File: src/rtl/mips_div_pkg.sv
// Shared types and constants for the iterative MIPS DIV/DIVU unit.
// DIV_LATENCY counts cycles from the accept edge to the done pulse and is used to size stalls.
package mips_div_pkg;

   typedef enum logic [1:0] {
      IDLE,
      CALC,
      SIGN,
      DONE
   } div_state_e;

   localparam int unsigned DIV_WIDTH   = 32;
   localparam int unsigned DIV_LATENCY = DIV_WIDTH + 2;

endpackage

File: src/rtl/div_step.sv
// One restoring-division iteration: shift the next dividend bit into the partial remainder
// and subtract the divisor. The borrow out of the WIDTH+1-bit difference selects restore.
module div_step #(
   parameter int unsigned WIDTH = 32
) (
   input  logic [WIDTH-1:0] rem_i,
   input  logic [WIDTH-1:0] quo_i,
   input  logic [WIDTH-1:0] dvs_i,
   output logic [WIDTH-1:0] rem_o,
   output logic [WIDTH-1:0] quo_o,
   output logic             borrow_o
);

   logic [WIDTH:0] trial;

   always_comb begin
      trial    = {rem_i, quo_i[WIDTH-1]} - {1'b0, dvs_i};
      borrow_o = trial[WIDTH];
      // Restored value drops the shifted-out MSB: when it is set no borrow can occur.
      rem_o    = borrow_o ? {rem_i[WIDTH-2:0], quo_i[WIDTH-1]} : trial[WIDTH-1:0];
      quo_o    = {quo_i[WIDTH-2:0], ~borrow_o};
   end

endmodule

File: src/rtl/mips_iter_divider.sv
// Multi-cycle restoring divider for MIPS DIV/DIVU: quotient feeds LO, remainder feeds HI.
// Fixed latency regardless of operands; divide-by-zero returns all-ones / raw dividend.
module mips_iter_divider
   import mips_div_pkg::*;
#(
   parameter int unsigned WIDTH = DIV_WIDTH
) (
   input  logic             clk,
   input  logic             rst,
   input  logic             start,
   input  logic             is_signed,
   input  logic [WIDTH-1:0] dividend,
   input  logic [WIDTH-1:0] divisor,
   output logic             busy,
   output logic             done,
   output logic [WIDTH-1:0] quotient,
   output logic [WIDTH-1:0] remainder,
   output logic             div_by_zero
);

   localparam int unsigned CNT_W = $clog2(WIDTH) + 1;

   div_state_e       state_q, state_d;
   logic [CNT_W-1:0] cnt_q, cnt_d;
   logic [WIDTH-1:0] rem_q, rem_d;
   logic [WIDTH-1:0] quo_q, quo_d;
   logic [WIDTH-1:0] dvs_q, dvs_d;
   logic [WIDTH-1:0] dvd_raw_q, dvd_raw_d;
   logic             q_neg_q, q_neg_d;
   logic             r_neg_q, r_neg_d;
   logic             dz_q, dz_d;
   logic [WIDTH-1:0] quotient_q, quotient_d;
   logic [WIDTH-1:0] remainder_q, remainder_d;
   logic             dz_out_q, dz_out_d;

   logic [WIDTH-1:0] step_rem, step_quo;
   logic             step_borrow;
   logic             accept;

   div_step #(
      .WIDTH (WIDTH)
   ) u_div_step (
      .rem_i    (rem_q),
      .quo_i    (quo_q),
      .dvs_i    (dvs_q),
      .rem_o    (step_rem),
      .quo_o    (step_quo),
      .borrow_o (step_borrow)
   );

   assign accept = start & ((state_q == IDLE) | (state_q == DONE));

   always_comb begin
      state_d     = state_q;
      cnt_d       = cnt_q;
      rem_d       = rem_q;
      quo_d       = quo_q;
      dvs_d       = dvs_q;
      dvd_raw_d   = dvd_raw_q;
      q_neg_d     = q_neg_q;
      r_neg_d     = r_neg_q;
      dz_d        = dz_q;
      quotient_d  = quotient_q;
      remainder_d = remainder_q;
      dz_out_d    = dz_out_q;

      unique case (state_q)
         IDLE: ;
         CALC: begin
            rem_d = step_rem;
            quo_d = step_quo;
            cnt_d = cnt_q - CNT_W'(1);
            if (cnt_q == CNT_W'(1)) state_d = SIGN;
         end
         SIGN: begin
            if (dz_q) begin
               quotient_d  = '1;
               remainder_d = dvd_raw_q;
               dz_out_d    = 1'b1;
            end else begin
               quotient_d  = q_neg_q ? -quo_q : quo_q;
               remainder_d = r_neg_q ? -rem_q : rem_q;
               dz_out_d    = 1'b0;
            end
            state_d = DONE;
         end
         DONE: state_d = IDLE;
         default: state_d = IDLE;
      endcase

      // The quotient register starts out holding |dividend| and shifts it out MSB-first.
      if (accept) begin
         quo_d     = (is_signed & dividend[WIDTH-1]) ? -dividend : dividend;
         dvs_d     = (is_signed & divisor[WIDTH-1]) ? -divisor : divisor;
         dvd_raw_d = dividend;
         q_neg_d   = is_signed & (dividend[WIDTH-1] ^ divisor[WIDTH-1]);
         r_neg_d   = is_signed & dividend[WIDTH-1];
         dz_d      = (divisor == '0);
         rem_d     = '0;
         cnt_d     = CNT_W'(WIDTH);
         state_d   = CALC;
      end
   end

   always_ff @(posedge clk or posedge rst) begin
      if (rst) begin
         state_q     <= IDLE;
         cnt_q       <= '0;
         rem_q       <= '0;
         quo_q       <= '0;
         dvs_q       <= '0;
         dvd_raw_q   <= '0;
         q_neg_q     <= 1'b0;
         r_neg_q     <= 1'b0;
         dz_q        <= 1'b0;
         quotient_q  <= '0;
         remainder_q <= '0;
         dz_out_q    <= 1'b0;
      end else begin
         state_q     <= state_d;
         cnt_q       <= cnt_d;
         rem_q       <= rem_d;
         quo_q       <= quo_d;
         dvs_q       <= dvs_d;
         dvd_raw_q   <= dvd_raw_d;
         q_neg_q     <= q_neg_d;
         r_neg_q     <= r_neg_d;
         dz_q        <= dz_d;
         quotient_q  <= quotient_d;
         remainder_q <= remainder_d;
         dz_out_q    <= dz_out_d;
      end
   end

   assign busy        = (state_q == CALC) | (state_q == SIGN);
   assign done        = (state_q == DONE);
   assign quotient    = quotient_q;
   assign remainder   = remainder_q;
   assign div_by_zero = dz_out_q;

endmodule

File: config.mk
export PLATFORM = ihp-sg13g2
export DESIGN_NAME = mips_iter_divider
export DESIGN_NICKNAME = d
export VERILOG_FILES = /design/src/rtl/mips_div_pkg.sv /design/src/rtl/div_step.sv /design/src/rtl/mips_iter_divider.sv
export SDC_FILE = /design/constraint.sdc
export NUM_CORES = 1
export LEC_CHECK = 0
export BUFFER_PORTS_ARGS = -buffer_cell sg13g2_buf_1
export CAP_MARGIN = 40
export CORE_MARGIN = 20
export CORE_UTILIZATION = 59
export DETAILED_ROUTE_END_ITERATION = 8
export GPL_TIMING_DRIVEN = 0
export PLACE_DENSITY = 0.81
export SLEW_MARGIN = 10
export SYNTH_ARGS = -nofsm -noshare
export SYNTH_HDL_FRONTEND = slang
export SYNTH_SLANG_ARGS = --single-unit
File: constraint.sdc
create_clock -name clk -period 4.4 [get_ports clk]
set_input_delay 0.22 -clock clk [delete_from_list [all_inputs] [get_ports clk]]
set_output_delay 0.22 -clock clk [all_outputs]
set_load 0.05 [all_outputs]
==> impl_metrics.csv, run 1 <==
group,metric,value,unit
global_routing,grt_busiest_layer,"Metal2",
timing,fin_crit_sh,66.5,%
logic_synthesis,yosys-top-cells-area,"dfrbpq_1, o21ai_1, xnor2_1, nand2_1, xor2_1",
detailed_routing,viasPerCell,6.68,
setup_path,required,4.57,ns
logic_synthesis,yosysTopAreaCell,"dfrbpq_1",
cells_and_area,syn_to_final_growth,13.9,%
power_and_ir_drop,p_comb_share,10.6,%
logic_synthesis,synthCells,1602,
global_routing,grt_pass1_vias,12005,
detailed_routing,drtAntennaViolNets,0,
setup_path,critPathKind,"reg2reg",
logic_synthesis,synth_common_cells,"dfrbpq_1, nand2_1, o21ai_1",
floorplanning,rows,52,
global_routing,grt_max_degree,11,
setup_path,crit_arrival,3.10,ns
floorplanning,start_util,60.0,%
global_routing,grt_use_metal3,19.1,%
timing,rsz0062_at_grt,"false",
cells_and_area,fin_cells,1896,
setup_path,crit_fanout,8,
power_and_ir_drop,p_leak,930,nW
detailed_routing,vias,12659,
placed_design,hpwlAfterDp,46100,um
placed_design,place_inst,1861,
setup_path,startpoint_type,"flip-flop",
floorplanning,die_h,240,um
logic_synthesis,ys_seq_area_share,42.4,%
global_routing,grt_usage,12.7,%
cts,clkLatencyLatePin,0.31,ns
worst_hold_path,hp-class,"in2reg",
timing,finalHoldViolCount,0,
cells_and_area,fin_area,26900,um^2
timing,worst_pin_slew,0.491,ns
setup_path,crit_path_end_kind,"flip-flop",
timing,setup_violations,0,
logic_synthesis,ys_warn_count,1,
placed_design,gp_congestion,0.523,
power_and_ir_drop,power_density,170,nW/um^2
timing,drv_fanout,0,
global_routing,antenna_found_initial,0,
cells_and_area,final_util,68.4,%
logic_synthesis,synth_flop_cell,"dfrbpq_1",
cells_and_area,fin_nets,1963,
cells_and_area,insertedDiodeCount,0,
power_and_ir_drop,seqPwrFrac,55.4,%
cells_and_area,drive_above_1_share,4.01,%
global_routing,overflow,0,
power_and_ir_drop,p_sw_share,18.5,%
cts,cts.hold.buffers_added,0,
detailed_routing,drtIter0Drc,982,
timing,slew_headroom,80.4,%
logic_synthesis,ys_seq_elements,204,
status,outcome,"completed",
cts,cts_tree,"done",
floorplanning,core,39200,um^2
global_routing,use_metal4,1.73,%
placed_design,dpl_cell_area,25400,um^2
floorplanning,fp.dieW,240,um
cts,clkSinkCount,204,
power_and_ir_drop,power_switching,0.846,mW
timing,drv_slew,0,
cts,cts_setup_buffers,0,
flow_run,drv_cap,0,
cts,htreeDepth,2,
logic_synthesis,ys_types,35,
detailed_routing,wire_per_inst,30.0,um
cts,clockBufferDepth,3,
power_and_ir_drop,pwr-share-clk,34.0,%
power_and_ir_drop,peakVddDrop,2600,uV
cells_and_area,nFillCells,1919,
power_and_ir_drop,fin_total_pwr,4.57,mW
floorplanning,dieArea,57500,um^2
cts,cts.repair.resized,0,
detailed_routing,drt_wl_total,56800,um
cts,cts_buffers,31,
logic_synthesis,synth_top_cell_area_share,42.4,%
timing,skew,0.00913,ns
global_routing,grt_use_metal2,31.6,%
placed_design,io_buffers,131,
logic_synthesis,synth_nets,1670,
logic_synthesis,avgSynthCellArea,14.7,um^2
cts,clk_pin_slew,0.03,ns
global_routing,grt_first_pass_wirelength,85600,um
floorplanning,taps,0,
logic_synthesis,syn_area,23600,um^2
power_and_ir_drop,power.internal,3.72,mW
timing,fmaxAchievable,342,MHz
detailed_routing,drc,0,
timing,min_period,2.93,ns
detailed_routing,dr.pass1.iters,5,
cts,cts-root-buf,"buf_8",
floorplanning,ioPinCount,135,
logic_synthesis,synthMostInstantiatedCell,"dfrbpq_1",
[cell usage in the layout (no fill, tap or decap), drive strengths merged]
cell      n
and3      7
inv      96
nor2    113
xor2     64
a21oi    82
a21o      7
or3      14
nand3    89
nand3b   10
nor2b    27
or4      27
a221oi   11
and2     12
xnor2    88
dfrbpq  204
nand2b   55
nor3     49
nand2   174
and4      3
o21ai   174
buf     433
a22oi    44
nand4    31
nor4     27
or2      16
mux2     39
[path summary, 6_finish.rpt]
kind | startpoint | to | slack (ns) | depth (start not counted)
min reg2reg | remainder[5] | remainder[5] | 0.28 | 2
max reg2reg | rem_q[7] | rem_q[0] | 1.47 | 19
max in group asynchronous | rst | remainder[0] | 3.11 | 7
min in group asynchronous | rst | rem_q[25] | 0.48 | 4
max | rem_q[7] | rem_q[0] | 1.47 | 19
min | dividend[31] | quo_q[31] | 0.14 | 3
[power by group through the flow]
| stage | Sequential [mW] | Clock [mW] | Combinational, mW |
|---|---|---|---|
| 3_5_place_dp | 2.55 | 0 | 0.470 |
| 3_3_place_gp | 2.59 | 0 | 0.434 |
| 5_1_grt | 2.54 | 1.61 | 0.527 |
| 2_1_floorplan | 2.57 | 0 | 0.344 |
| 4_1_cts | 2.53 | 1.55 | 0.475 |
| 6_report | 2.53 | 1.55 | 0.483 |
[cell type report]
type                            count  area [um^2]  share of cell area, %
Buffer                            140         1170                   4.37
Clock buffer                       33         1390                   5.17
Clock inverter                      1         10.9                 0.0405
Inverter                           95          517                   1.93
Multi-Input combinational cell   1163        11900                   44.3
Sequential cell                   204         9990                   37.2
Timing Repair Buffer              260         1890                   7.03
[kinds of logic (layout without fill, tap and decap cells)]
group                     count (synthesis)  count (layout)  share of synthesized area [%]
and+or+nand+nor                         654             654                           25.1
buffers and inverters                   235             529                           7.18
DFF                                     204             204                           42.4
muxes                                    39              39                           3.00
AOI/OAI and AO/OA                       318             318                           12.9
xor gates and xnor gates                152             152                           9.36
[per-stage QoR]
step / setup WS (ns) / TNS (ns) / hold slack, ns
2_1_floorplan: 0.515 / 0 / 0.262
3_3_place_gp: -0.701 / -126.41 / 0.270
3_5_place_dp: 1.51 / 0 / 0.274
4_1_cts: 1.50 / 0 / 0.112
5_1_grt: 1.23 / 0 / 0.121
6_report: 1.47 / 0 / 0.135
[sequential cells by signal, summed over array words and instances, names as in the netlist]
register,flops
quo_q,32
rem_q,32
q_neg_q,1
state_q,2
r_neg_q,1
remainder,32
cnt_q,6
quotient,32
dvs_q,32
dz_q,1
dvd_raw_q,32
div_by_zero,1
[per-layer routing]
| layer | wire (um) | part of all wire, % |
|---|---|---|
| Metal5 | 59 | 0.10 |
| Metal4 | 5630 | 9.9 |
| Metal3 | 24200 | 43 |
| Metal2 | 26900 | 47 |
[critical path, cell delays in order (launching register included)]
cell,delay [ns]
dfrbpq_1,0.17
buf_2,0.08
buf_1,0.15
nor2b_1,0.11
a21oi_1,0.18
nand4_1,0.14
a22oi_1,0.20
or4_1,0.18
nand3_1,0.12
o21ai_1,0.11
a22oi_1,0.11
buf_2,0.12
o21ai_1,0.10
and4_1,0.19
nand4_1,0.11
buf_2,0.14
buf_2,0.11
buf_1,0.19
mux2_1,0.18
nand3_1,0.10
Note: power is estimated with default switching activity, not from simulation.
==> inputs of run 2 (changes only) <==
Settings changed: CORE_UTILIZATION 59 to 55, PLACE_DENSITY 0.81 to 0.79.
Clock period 4.4 ns to 2.4 ns, I/O delays scaled along.
==> impl_metrics.csv, run 2 (synthesized netlist as in run 1, its figures left out) <==
group,metric,value,unit
detailed_routing,drc,0,
cells_and_area,fin_cells,2024,
detailed_routing,drtAntennaViolNets,0,
floorplanning,die_h,247,um
global_routing,overflow,0,
global_routing,grt_max_degree,9,
detailed_routing,drt_wl_total,60200,um
cts,clkSinkCount,204,
power_and_ir_drop,power_density,299,nW/um^2
cells_and_area,fin_nets,2091,
floorplanning,taps,0,
cts,clockBufferDepth,3,
worst_hold_path,hp-class,"in2reg",
cts,cts_tree,"done",
cts,clk_pin_slew,0.03,ns
timing,fin_crit_sh,104,%
timing,drv_slew,0,
placed_design,hpwlAfterDp,46500,um
global_routing,grt_pass1_vias,12338,
detailed_routing,drtIter0Drc,1078,
floorplanning,dieArea,61000,um^2
floorplanning,core,42100,um^2
placed_design,place_inst,1860,
status,outcome,"complete, but fails checks",
status,violations,"negative setup slack",
setup_path,required,2.57,ns
cells_and_area,final_util,67.6,%
setup_path,crit_path_end_kind,"flip-flop",
placed_design,dpl_cell_area,25400,um^2
setup_path,r2r_slack,-0.1,ns
setup_path,worstPathBufferInverterCount,6,
floorplanning,start_util,55.9,%
setup_path,cpMostUsedCell,"nand4_1",
cells_and_area,drive_above_1_share,7.81,%
detailed_routing,vias,13486,
timing,worst_slack,-0.0977,ns
cells_and_area,syn_to_final_growth,20.9,%
timing,slew_headroom,80.9,%
cts,cts_buffers,31,
setup_path,crit_family,"simple AND/OR/NAND/NOR gates",
placed_design,gp_congestion,0.513,
floorplanning,ioPinCount,135,
power_and_ir_drop,p_leak,1040,nW
timing,finalHoldViolCount,0,
cells_and_area,layout_common_cells,"buf_1, dfrbpq_1, o21ai_1, nand2_1, nor2_1",
cts,htreeDepth,2,
timing,drv_fanout,0,
detailed_routing,wire_per_inst,29.8,um
global_routing,grt_usage,12.4,%
power_and_ir_drop,peakVddDrop,6970,uV
setup_path,cp_slowest_stage_delay,0.19,ns
timing,worst_pin_slew,0.478,ns
floorplanning,fp.dieW,247,um
cts,cts-root-buf,"buf_8",
setup_path,cp_slowest_cell,"dfrbpq_2",
cells_and_area,final_common_cell,"buf_1",
timing,fmaxAchievable,400,MHz
detailed_routing,viasPerCell,6.66,
setup_path,critPathKind,"reg2reg",
timing,timing.hold.ws,0.0348,ns
floorplanning,rows,54,
cells_and_area,insertedDiodeCount,0,
detailed_routing,dr.pass1.iters,5,
placed_design,io_buffers,131,
global_routing,antenna_found_initial,0,
setup_path,crit_arrival,2.67,ns
cells_and_area,fin_area,28500,um^2
power_and_ir_drop,fin_total_pwr,8.51,mW
timing,skew,0.0124,ns
global_routing,grt_first_pass_wirelength,88300,um
setup_path,crit_fanout,8,
cts,clkLatencyLatePin,0.31,ns
flow_run,drv_cap,0,
timing,min_period,2.50,ns
timing,setup_violations,36,
setup_path,startpoint_type,"flip-flop",
timing,rsz0062_at_grt,"true",
setup_path,worstPathCellList,"buf_8 -> nor2b_2 -> a21oi_2 -> nand4_1 -> a22oi_1 -> or4_1 -> nand3_1 -> o21ai_1 -> a22oi_1 -> buf_2 -> o21ai_1 -> and4_1 -> nand4_1 -> buf_4 -> buf_8 -> buf_16 -> buf_16 -> nand2_1 -> nand4_1",
[run 2: changes by cell type in the layout (fill, tap and decap cells not counted), sizes merged]
cell and delta:
buf +128
[run 2: what timing repair did]
item | in CTS | in global routing
hold buffers | 0 | 0
pin swaps | 37 | 82
gates resized for setup | 70 | 59
setup buffers | 100 | 78
setup endpoints to repair | 46 | 52
hold endpoints to repair | 0 | 0
[run 2: layout make-up]
| type | count | area [um^2] |
|---|---|---|
| fill | 2001 | 13600 |
| multi-input combinational | 1163 | 12100 |
| sequential | 204 | 10000 |
| timing repair buffer | 404 | 3340 |
| clock buffer | 33 | 1390 |
| buffer | 124 | 1120 |
| inverter | 95 | 530 |
| clock inverter | 1 | 10.9 |
[run 2: path summary, 6_finish.rpt]
| path | to | depth (start not counted) | startpoint |
|---|---|---|---|
| setup / recovery | rem_q[26] | 19 | rem_q[7] |
| hold / removal | dvs_q[30] | 3 | divisor[30] |
| setup reg to reg | rem_q[26] | 19 | rem_q[7] |
| hold reg to reg | remainder[1] | 2 | remainder[1] |
| max in group asynchronous | rem_q[31] | 7 | rst |
| min in group asynchronous | quotient[9] | 4 | rst |
[run 2: worst reg2reg max path: cells and delay by family, from the launching register on]
| family | cells | stage delay [ns] |
|---|---|---|
| AO/OA/AOI/OAI | 5 | 0.58 |
| AND/OR/NAND/NOR | 8 | 1.03 |
| buffers and inverters | 6 | 0.59 |
| flip-flops | 1 | 0.19 |
[run 2: report_power, final]
group / switching (mW) / internal [mW]
logic: 0.560 / 0.437
clock network: 1.01 / 1.84
registers: 0.0330 / 4.63
[run 2: per-stage QoR]
step	worst slack (ns)	TNS (ns)
2_1_floorplan	0.0983	0
3_5_place_dp	-0.512	-16.07
6_report	-0.0977	-1.83
4_1_cts	-0.00697	-0.00697
5_1_grt	-0.276	-6.62
3_3_place_gp	-0.421	-77.41
[run 2: metal layers]
layer	GRT usage (%)	part of all wire, %	wire length, um
Metal5	0	0.21	126
Metal2	30.9	47	28500
Metal3	18.5	42	25200
Metal4	1.84	11	6370
